<file path="src/rtl/filt_addr_pkg.sv">
// filt_addr_pkg: shared FSM state encoding and default widths for the window address generator
package filt_addr_pkg;
  typedef enum logic [1:0] {IDLE = 2'd0, RUN = 2'd1, DONE = 2'd2} state_e;
  localparam int DEF_ADDR_W = 32;
  localparam int DEF_DIM_W = 16;
endpackage

</file>
<file path="src/rtl/filt_dim_counter.sv">
// filt_dim_counter: W-bit index counter that wraps to 0 after lim-1
// Ports: clk, rst (async high); clr loads zero (wins over en); en advances; lim is the
// element count; cnt is the index; tc flags cnt == lim-1.
module filt_dim_counter #(
  parameter int W = 16
) (
  input  logic         clk,
  input  logic         rst,
  input  logic         clr,
  input  logic         en,
  input  logic [W-1:0] lim,
  output logic [W-1:0] cnt,
  output logic         tc
);
  logic [W-1:0] cnt_q, cnt_d;
  // lim-1 is evaluated in W bits, so lim = 2^W-1 needs no extra width
  always_comb begin
    tc = cnt_q == lim - W'(1);
    cnt_d = clr ? '0 : en ? (tc ? '0 : cnt_q + W'(1)) : cnt_q;
  end
  always_ff @(posedge clk or posedge rst)
    if (rst) cnt_q <= '0;
    else cnt_q <= cnt_d;
  assign cnt = cnt_q;
endmodule

</file>
<file path="src/rtl/filt_window_addr_gen.sv">
// filt_window_addr_gen: raster-order 2-D window address generator with pause, clear and level done
// Ports: clk, rst (async high); start/clear/pause controls; base_addr, col_stride, line_pitch,
// num_cols, num_rows config (latched on an accepted start); addr, addr_valid, col_idx, row_idx,
// last, busy, done status.
module filt_window_addr_gen
  import filt_addr_pkg::*;
#(
  parameter int ADDR_W = DEF_ADDR_W,
  parameter int DIM_W  = DEF_DIM_W
) (
  input  logic              clk,
  input  logic              rst,
  input  logic              start,
  input  logic              clear,
  input  logic              pause,
  input  logic [ADDR_W-1:0] base_addr,
  input  logic [ADDR_W-1:0] col_stride,
  input  logic [ADDR_W-1:0] line_pitch,
  input  logic [DIM_W-1:0]  num_cols,
  input  logic [DIM_W-1:0]  num_rows,
  output logic [ADDR_W-1:0] addr,
  output logic              addr_valid,
  output logic [DIM_W-1:0]  col_idx,
  output logic [DIM_W-1:0]  row_idx,
  output logic              last,
  output logic              busy,
  output logic              done
);
  state_e state_q, state_d;
  logic [ADDR_W-1:0] addr_q, addr_d, row_base_q, row_base_d;
  logic [ADDR_W-1:0] stride_q, stride_d, pitch_q, pitch_d;
  logic [DIM_W-1:0] cols_q, cols_d, rows_q, rows_d;
  logic start_ok, zero_dim, accept, step, col_tc, row_tc, idx_clr;
  always_comb begin
    start_ok = start && state_q != RUN && !clear;
    zero_dim = num_cols == '0 || num_rows == '0;
    accept = state_q == RUN && !pause;
    last = state_q == RUN && col_tc && row_tc;
    // indices hold their final values on the last accept
    step = accept && !last;
    idx_clr = clear || start_ok;
    state_d = clear ? IDLE : start_ok ? (zero_dim ? DONE : RUN) : (accept && last) ? DONE : state_q;
    addr_d = clear ? '0 : (start_ok && !zero_dim) ? base_addr :
             step ? (col_tc ? row_base_q + pitch_q : addr_q + stride_q) : addr_q;
    row_base_d = clear ? '0 : (start_ok && !zero_dim) ? base_addr :
                 (step && col_tc) ? row_base_q + pitch_q : row_base_q;
    stride_d = start_ok ? col_stride : stride_q;
    pitch_d = start_ok ? line_pitch : pitch_q;
    cols_d = start_ok ? num_cols : cols_q;
    rows_d = start_ok ? num_rows : rows_q;
  end
  always_ff @(posedge clk or posedge rst)
    if (rst) begin
      state_q <= IDLE;
      addr_q <= '0;
      row_base_q <= '0;
      stride_q <= '0;
      pitch_q <= '0;
      cols_q <= '0;
      rows_q <= '0;
    end else begin
      state_q <= state_d;
      addr_q <= addr_d;
      row_base_q <= row_base_d;
      stride_q <= stride_d;
      pitch_q <= pitch_d;
      cols_q <= cols_d;
      rows_q <= rows_d;
    end
  filt_dim_counter #(.W(DIM_W)) u_col (
    .clk(clk), .rst(rst), .clr(idx_clr), .en(step), .lim(cols_q), .cnt(col_idx), .tc(col_tc)
  );
  filt_dim_counter #(.W(DIM_W)) u_row (
    .clk(clk), .rst(rst), .clr(idx_clr), .en(step && col_tc), .lim(rows_q), .cnt(row_idx), .tc(row_tc)
  );
  assign addr = addr_q;
  assign addr_valid = state_q == RUN;
  assign busy = state_q == RUN;
  assign done = state_q == DONE;
endmodule

</file>
<file path="config.mk">
export PLATFORM = ihp-sg13g2
export DESIGN_NAME = filt_window_addr_gen
export DESIGN_NICKNAME = d
export VERILOG_FILES = /design/src/rtl/filt_addr_pkg.sv /design/src/rtl/filt_dim_counter.sv /design/src/rtl/filt_window_addr_gen.sv
export SDC_FILE = /design/constraint.sdc
export NUM_CORES = 1
export LEC_CHECK = 0
export BUFFER_PORTS_ARGS = -buffer_cell sg13g2_buf_2
export CAP_MARGIN = 20
export CORE_MARGIN = 20
export CORE_UTILIZATION = 60
export DETAILED_ROUTE_END_ITERATION = 10
export PLACE_DENSITY = 0.84
export RECOVER_POWER = 25
export SYNTH_ARGS = -nofsm -noshare
export SYNTH_HDL_FRONTEND = slang
export SYNTH_SLANG_ARGS = --single-unit
</file>
<file path="constraint.sdc">
create_clock -name clk -period 4.59 [get_ports clk]
set_input_delay 0.459 -clock clk [delete_from_list [all_inputs] [get_ports clk]]
set_output_delay 0.459 -clock clk [all_outputs]
set_load 0.01 [all_outputs]
</file>
==> Word level (Yosys, flattened, before mapping) <==
Cells that the tools add are included.
{ "totals": {"regBits": 194, "input_bits": 133, "output_inout_bits": 68, "elab_cells": 59} }
{ "classes": {"addsub": 6, "n_eq_ne": 5, "muxes": 17, "reduce_logical": 22} }
{ "op_table": {"columns": ["op", "count"], "rows": [
  ["$mux 32", 7],
  ["$mux 16", 6],
  ["$add 32x32->32", 2],
  ["$add 16x1->16 const B", 2],
  ["$eq 16x16->1", 2],
  ["$logic_not 16->1", 2],
  ["$sub 16x1->16 const B", 2],
  ["$logic_and 1x1->1", 9],
  ["$reduce_bool 3->1", 3],
  ["$mux 2", 4],
  ["$logic_not 1->1", 4],
  ["$reduce_bool 2->1", 2],
  ["$eq 2x1->1 const B", 1],
  ["$eq 2x2->1 const B", 1],
  ["$logic_or 1x1->1", 2],
  ["$ne 2x1->1 const B", 1]
]} }

==> Longest topological paths before layout <==
Gate-level depths: netlist of run 1.
{ "depth": {"word_depth": 10, "depth_mapped": 23, "depth_no_buf": 13} }

==> By module <==
Synthesis of run 1 repeated with hierarchy kept, for this count alone.
{ "unflattened": {"cells_unflattened": 1516, "area_unflattened_um2": 23514.8} }
{ "by_module_without_submodules": {"columns": ["module", "instances", "cells_per_inst", "area_per_inst_um2", "seq_area_each_um2"], "rows": [
  ["filt_window_addr_gen", 1, 1148, 18024.6, 7936.2],
  ["filt_dim_counter", 2, 184, 2745.1, 783.8]
]} }

==> Worst setup path after synthesis of run 1 <==
OpenSTA, ideal clock, no wires.
{ "synth_path": {"kind": "register to register", "startpoint": "register u_col.cnt_q[2] (netlist: u_col.cnt[2])", "endpoint": "register u_col.cnt_q[15] (netlist: u_col.cnt[15])", "setup_time_ns": 0.117, "t_arrival_ns": 2.199, "required_ns": 4.473, "setup_slack_ns": 2.274, "stages_incl_launch_ff": 24, "n_path_buf": 10, "period_less_slack_ns": 2.316, "cell_sequence": "dfrbpq_1 > buf_2 > and3_1 > buf_2 > and2_1 > buf_2 > and2_1 > and2_1 > buf_2 > and3_1 > buf_1 > and2_1 > buf_2 > and2_1 > buf_1 > and2_1 > buf_2 > and2_1 > buf_2 > and2_1 > buf_2 > nand4_1 > xnor2_1 > and2_1"} }
{ "synth_between": {"elab_chain_len": 6, "elab_cells_between_ends": 10, "cone_classes": "add/sub (1); eq/ne (1); mux (3); reduce/logical (5)"} }
{ "synth_rtl": {"columns": ["item", "line", "source"], "rows": [
  ["start, declared", "filt_dim_counter.sv:15", "logic [W-1:0] cnt_q, cnt_d;"],
  ["start signal, assigned", "filt_dim_counter.sv:23", "else cnt_q <= cnt_d;"],
  ["branches (longest 6 deep; another with $add 16x1->16)", null, null]
]} }
Parallel ways; which one is timed is not known. The select of a mux whose other input is x is not followed.
A chain may end at the register's enable or synchronous reset.

==> Worst setup path in the final report of run 1 <==
{ "layout_path": {"startpoint": "register rows_q[1]", "endpoint": "register addr_q[7] (netlist: addr[7])"} }
{ "layout_between": {"elab_chain_len": 6} }
{ "layout_rtl": {"columns": ["item", "line", "source"], "rows": [
  ["start, declared", "filt_window_addr_gen.sv:32", "logic [DIM_W-1:0] cols_q, cols_d, rows_q, rows_d;"],
  ["start signal, assigned", "filt_window_addr_gen.sv:68", "rows_q <= rows_d;"],
  ["$sub 16x1->16", "filt_dim_counter.sv:18", "tc = cnt_q == lim - W'(1);"],
  ["$eq 16x16->1", "filt_dim_counter.sv:18", null],
  ["$logic_and 1x1->1", "filt_window_addr_gen.sv:38", "last = state_q == RUN && col_tc && row_tc;"],
  ["$logic_not 1->1", "filt_window_addr_gen.sv:40", "step = accept && !last;"],
  ["$logic_and 1x1->1", "filt_window_addr_gen.sv:40", null],
  ["$reduce_bool 3->1 (no line)", null, null],
  ["end signal, assigned", "filt_window_addr_gen.sv:63", "addr_q <= addr_d;"],
  ["end, declared", "filt_window_addr_gen.sv:30", "logic [ADDR_W-1:0] addr_q, addr_d, row_base_q, row_base_d;"]
]} }
Every way passes these cells.

==> results of run 1 <==
## logic make-up (layout without fill, tap and decap cells)
logic type,Yosys count,count (layout)
and+or+nand+nor,569,569
xor gates and xnor gates,167,167
buffers and inverters,302,427
DFF,194,194
AOI/OAI and AO/OA,370,370
muxes,95,95
## state kept, by name, indices dropped and copies added (netlist names)
register    count
addr           32
cols_q         16
pitch_q        32
row_base_q     32
rows_q         16
state_q         2
stride_q       32
u_col.cnt      16
u_row.cnt      16
## critical path: stages (launching register included)
cell	delay, ps
dfrbpq_1	230
nor4_2	290
nand4_1	290
nor3_2	190
mux2_1	200
mux2_2	130
a22oi_1	180
nor4_2	100
nand2_2	90
a21o_1	150
buf_1	180
buf_1	180
buf_1	200
buf_1	200
nor2_1	60
nor3_1	110
## through the flow
step / hold WS [ps] / instances
after detailed placement: 302 / 1771
after floorplan: 278 / 1697
final: 237 / 1822
after global placement: 294 / 1771
after CTS: 206 / 1822
after global routing: 174 / 1822
## worst paths after layout
check                           cells past startpoint              to  slack, ps            from
worst max-delay path                               15         addr[7]       1650       rows_q[1]
worst min-delay path                                3     pitch_q[24]        240  line_pitch[24]
worst max register to register                     15         addr[7]       1650       rows_q[1]
worst min register to register                      2  row_base_q[31]        310  row_base_q[31]
max in group asynchronous                           6    stride_q[14]       3180             rst
min in group asynchronous                           2      state_q[1]        400             rst
## power by group through the flow
stage	Combinational (mW)	Clock (mW)	Sequential, mW
after global placement	1.52	0	2.96
after CTS	1.59	1.56	2.96
after detailed placement	1.57	0	2.98
after global routing	1.77	1.64	3.00
after floorplan	1.40	0	2.81
final	1.61	1.56	2.97
## metal layers
layer   GRT usage (%)  share of wire (%)  vias to the layer above
Metal1              -                  -                     6117
Metal4          0.586                6.5                        8
Metal3           16.7                 39                      534
Metal5              0              0.035                        -
Metal2           31.9                 54                     5582
## final cells by class
class / count / area [µm²] / area share [%]
multi-input cells: 1201 / 13000 / 48.1
flip-flops and latches: 194 / 9500 / 35.3
repair buffers: 302 / 2550 / 9.47
clock buffers: 49 / 1500 / 5.58
inverters: 74 / 408 / 1.51
clock inverters: 2 / 10.9 / 0.0404
## cells in the mapped netlist (2+ instances only)
| library cell | number | area share [%] |
|---|---|---|
| and3_1 | 15 | 0.76 |
| dfrbpq_1 | 194 | 38 |
| nor4_1 | 14 | 0.61 |
| nand4_1 | 28 | 1.2 |
| nand3b_1 | 8 | 0.41 |
| a221oi_1 | 35 | 2.0 |
| nand2_1 | 137 | 4.0 |
| or2_1 | 24 | 0.87 |
| buf_2 | 37 | 1.3 |
| buf_8 | 9 | 0.85 |
| nor3_1 | 48 | 1.7 |
| mux2_1 | 94 | 6.8 |
| xnor2_1 | 93 | 5.4 |
| inv_1 | 73 | 1.6 |
| nor2_2 | 7 | 0.31 |
| nand2b_1 | 26 | 0.95 |
| buf_4 | 18 | 1.0 |
| a21oi_2 | 2 | 0.12 |
| or3_1 | 9 | 0.46 |
| a21o_1 | 29 | 1.5 |
| and4_1 | 8 | 0.47 |
| or4_1 | 2 | 0.12 |
| nor4_2 | 8 | 0.70 |
| buf_1 | 163 | 4.7 |
| xor2_1 | 74 | 4.3 |
| nand2_2 | 3 | 0.13 |
| a22oi_1 | 48 | 2.1 |
| o21ai_1 | 159 | 5.8 |
| nor2_1 | 118 | 3.4 |
| nor2b_1 | 16 | 0.58 |
| nand3_1 | 38 | 1.4 |
| a21oi_1 | 97 | 3.5 |
| and2_1 | 58 | 2.1 |
==> impl_metrics.yaml, run 1 <==
route:
  antenna_left: 0
  first_pass_iters: 5
  first_iter_violations: 915
  wl_metal3_um: 21200
  dr_wl_metal4_um: 3520
  vias: 12200
  wl_metal2_um: 29000
  drcViolationCount: 0
  routed_wl_um: 53800
  drt-vias-per-instance: 6.72
  wire_per_inst_um: 29.5
clocking:
  cts_hold_buf: 0
  h-tree-depth: 5
  cts_tree: "built"
  clk_pin_slew_worst_paths_ps: 30
  ctsResizeCount: 0
  clk_latency_ps: 380
  cts-root-buf: "buf_8"
  cts-buffers-inserted: 49
  numClockSinks: 194
  clockBufferDepth: 3
  cts_setup_buffers: 0
yosys:
  synth_cells: 1697
  synth_area_mm2: 0.0249
  syn_nets: 1830
  ys_types: 38
  synth_xor_area_share_pct: 9.73
  synthMuxAreaShare_pct: 6.92
  synthSimpleGateAreaFrac_pct: 20.4
  synth_seq_cells: 194
  ys.flop_type: "dfrbpq_1"
  avgSynthCellArea_um2: 14.7
  yosysSeqAreaShare_pct: 38.1
  synth_compound_area_share_pct: 15.0
  yosysWarningCount: 1
  synth_comb_area_leader: "simple AND/OR/NAND/NOR gates"
placed_design:
  io_buffer_count: 200
  place.gp.congestion: 0.566
  post_dp_cell_area_mm2: 0.0254
  place_ws_ps: 1800
  dp_hpwl_um: 42900
final_layout:
  final_common_cell: "buf_2"
  nets: 1955
  layout-drive-gt1-share_pct: 14.9
  fill_cells: 1953
  area_growth_pct: 8.15
  utilization_pct: 66.1
  antenna_cells: 0
  layout_common_cells: "199 x buf_2, 194 x dfrbpq_1, 159 x o21ai_1, 137 x nand2_1, 118 x nor2_1"
  stdcell_area_mm2: 0.0270
power_and_ir_drop:
  clockPowerShare_pct: 25.4
  power_frac_seq_pct: 48.4
  ir_drop_mv: 4.12
  cellPowerDensity_mw_per_mm2: 228
  total_power_mw: 6.13
  swShare_pct: 27.6
  intPower_mw: 4.44
  pwr-share-comb_pct: 26.2
  leakagePower_nw: 1040
  p_switching_mw: 1.70
sta:
  setup_slack_ps: 1650
  maxSlewHeadroom_pct: 79.1
  period_share_pct: 64.0
  fin_crit_ps: 2940
  report.final.setup_viol: 0
  fin_tns_setup_ps: 0
  max_freq_mhz: 340
  drv_fanout: 1
  final_max_slew_viol_count: 0
  skew_ps: 17.0
  worst_pin_slew_ps: 525
  finalHoldViolations: 0
  rsz0062_at_grt: "no"
floorplanning:
  die_x_um: 244
  die_h_um: 244
  ios: 201
  fp-row-count: 53
  die-area_mm2: 0.0594
  initial_core_util_pct: 61.1
  coreArea_mm2: 0.0408
  nWellTaps: 0
setup_path:
  critPathMaxFanout: 8
  startpoint_type: "flip-flop"
  end_kind: "flip-flop"
  path_class: "reg -> reg"
  worstPathArrival_ps: 3170
  cp.required_ps: 4820
min_path:
  hold_class: "in -> reg"
flow_run:
  max_cap_violations: 0
global_routing:
  grt_pass1_vias: 12000
  grt_overflow: 0
  grt_util_all_layers_pct: 11.9
  antenna_found_initial: 0
  grt_max_degree: 17
  grt_pass1_wl_um: 82300
outcome:
  status: "finished with violations"
  violations: "max-fanout violations"
(Power assumes the default switching activity.)
==> inputs of run 2 (changes only) <==
--- a/config.mk
+++ b/config.mk
@@ -8,9 +8,9 @@
 export BUFFER_PORTS_ARGS = -buffer_cell sg13g2_buf_2
 export CAP_MARGIN = 20
 export CORE_MARGIN = 20
-export CORE_UTILIZATION = 60
+export CORE_UTILIZATION = 54
 export DETAILED_ROUTE_END_ITERATION = 10
-export PLACE_DENSITY = 0.84
+export PLACE_DENSITY = 0.79
 export RECOVER_POWER = 25
 export SYNTH_ARGS = -nofsm -noshare
 export SYNTH_HDL_FRONTEND = slang
==> constraint.sdc (replaced) <==
create_clock -name clk -period 2.4 [get_ports clk]
set_input_delay 0.24 -clock clk [delete_from_list [all_inputs] [get_ports clk]]
set_output_delay 0.24 -clock clk [all_outputs]
set_load 0.01 [all_outputs]
==> run 2 against run 1 <==
  * The run still ends with max-fanout violations unresolved
  * Wire length increased by 5.6%
  * Sequential cell count stayed put
  * Worst hold slack got worse by 210 ps
  * Count of clock-buffer cells in the layout unchanged
  * Sequential share of layout area is 1.5 points lower
  * Non-clock buffer count grew 117
  * Global-route usage shrank 0.80 points
==> impl_metrics.yaml, run 2 (synthesis results as in run 1) <==
outcome:
  violations: "max-fanout violations"
  status: "finished with violations"
sta:
  fin_crit_ps: 2340
  drv_fanout: 1
  period_share_pct: 97.7
  report.final.setup_viol: 0
  final_max_slew_viol_count: 0
  setup_slack_ps: 55.5
  hold_ws_ps: 28.3
  finalHoldViolations: 0
  skew_ps: 12.2
  maxSlewHeadroom_pct: 88.9
  max_freq_mhz: 427
  worst_pin_slew_ps: 279
  fin_tns_setup_ps: 0
  rsz0062_at_grt: "yes"
floorplanning:
  fp-row-count: 56
  initial_core_util_pct: 54.9
  coreArea_mm2: 0.0454
  ios: 201
  die_h_um: 255
  die_x_um: 255
  die-area_mm2: 0.0649
  nWellTaps: 0
clocking:
  cts_tree: "built"
  cts-root-buf: "buf_8"
  clockBufferDepth: 3
  h-tree-depth: 5
  numClockSinks: 194
  clk_pin_slew_worst_paths_ps: 30
  clk_latency_ps: 380
  cts-buffers-inserted: 49
global_routing:
  grt_max_degree: 17
  grt_pass1_vias: 12000
  antenna_found_initial: 0
  grt_util_all_layers_pct: 11.1
  grt_overflow: 0
  grt_pass1_wl_um: 84300
placed_design:
  place_ws_ps: 9.83
  post_dp_cell_area_mm2: 0.0258
  io_buffer_count: 200
  place.gp.congestion: 0.568
  dp_hpwl_um: 45100
  dp_cells: 1812
route:
  first_pass_iters: 5
  routed_wl_um: 56800
  vias: 12800
  wire_per_inst_um: 29.3
  dr_wl_metal4_um: 3540
  wl_metal2_um: 30900
  drcViolationCount: 0
  first_iter_violations: 812
  wl_metal3_um: 22300
  drt-vias-per-instance: 6.61
  antenna_left: 0
final_layout:
  antenna_cells: 0
  layout_common_cells: "222 x buf_2, 186 x dfrbpq_1, 175 x buf_1, 159 x o21ai_1, 136 x nand2_1"
  final_common_cell: "buf_2"
  stdcell_count: 1939
  layout-drive-gt1-share_pct: 17.1
  area_growth_pct: 13.0
  utilization_pct: 62.0
  nets: 2072
  stdcell_area_mm2: 0.0282
  fill_cells: 2343
setup_path:
  r2r-end: "addr[14]"
  rrSetupSlack_ps: 60
  path_class: "reg -> reg"
  r2r-start: "addr[1]"
  cp-startpoint: "addr[1]"
  cp.required_ps: 2650
  rr_worst_depth: 17
  critPathMaxFanout: 7
  end_kind: "flip-flop"
  worstPathArrival_ps: 2590
  critPathCapture: "addr[14]"
  startpoint_type: "flip-flop"
min_path:
  hold_class: "in -> reg"
power_and_ir_drop:
  ir_drop_mv: 29.1
  total_power_mw: 12.0
  leakagePower_nw: 1260
  cellPowerDensity_mw_per_mm2: 425
flow_run:
  max_cap_violations: 0
[run 2: repair_timing]
item / CTS / global route
endpoints found under the setup margin: 11 / 73
pin swaps: 7 / 58
hold buffers: 4 / 11
setup buffers: 10 / 53
gates resized for setup: 1 / 42
endpoints found under the hold margin: 4 / 11
[run 2: worst min-delay path by stage]
stage	start	to	slack [ps]	cells after the start
global route	line_pitch[3]	pitch_q[3]	2	2
finish	col_stride[7]	stride_q[7]	30	3
floorplan	row_base_q[31]	row_base_q[31]	280	2
global placement	row_base_q[31]	row_base_q[31]	290	2
detailed placement	row_base_q[31]	row_base_q[31]	310	2
CTS	col_stride[7]	stride_q[7]	5	3
[run 2: critical path: stages (launching register included)]
cell      delay, ps
dfrbpq_2        210
a22oi_1         120
nand3b_1        170
a221oi_1        240
and4_2          250
buf_1            80
o21ai_1         100
buf_1           100
buf_2            80
a21oi_2          80
a221oi_1         50
buf_2           110
nor3_2           90
o21ai_1          90
xnor2_1         160
and2_1          120
o21ai_1          90
nand3_1          80
[run 2: per-layer routing]
layer	part of all wire, %	track usage [%]	vias up
Metal5	0.15	0	-
Metal4	6.2	0.355	10
Metal3	39	15.5	541
Metal2	54	30.0	5914
Metal1	-	-	6348
[run 2: layout make-up]
type / instances / area [µm²] / area share [%]
Clock buffer: 49 / 1500 / 5.34
Clock inverter: 2 / 10.9 / 0.0386
Timing Repair Buffer: 419 / 3660 / 13.0
Inverter: 74 / 410 / 1.46
Sequential cell: 194 / 9520 / 33.8
Multi-Input combinational cell: 1201 / 13100 / 46.4
[run 2: report_power, final]
| part | switching (mW) | internal, mW | total (mW) |
|---|---|---|---|
| Combinational | 1.82 | 1.54 | 3.36 |
| Clock | 1.01 | 1.98 | 2.99 |
| Sequential | 0.511 | 5.12 | 5.63 |
| Total | 3.35 | 8.64 | 12.0 |
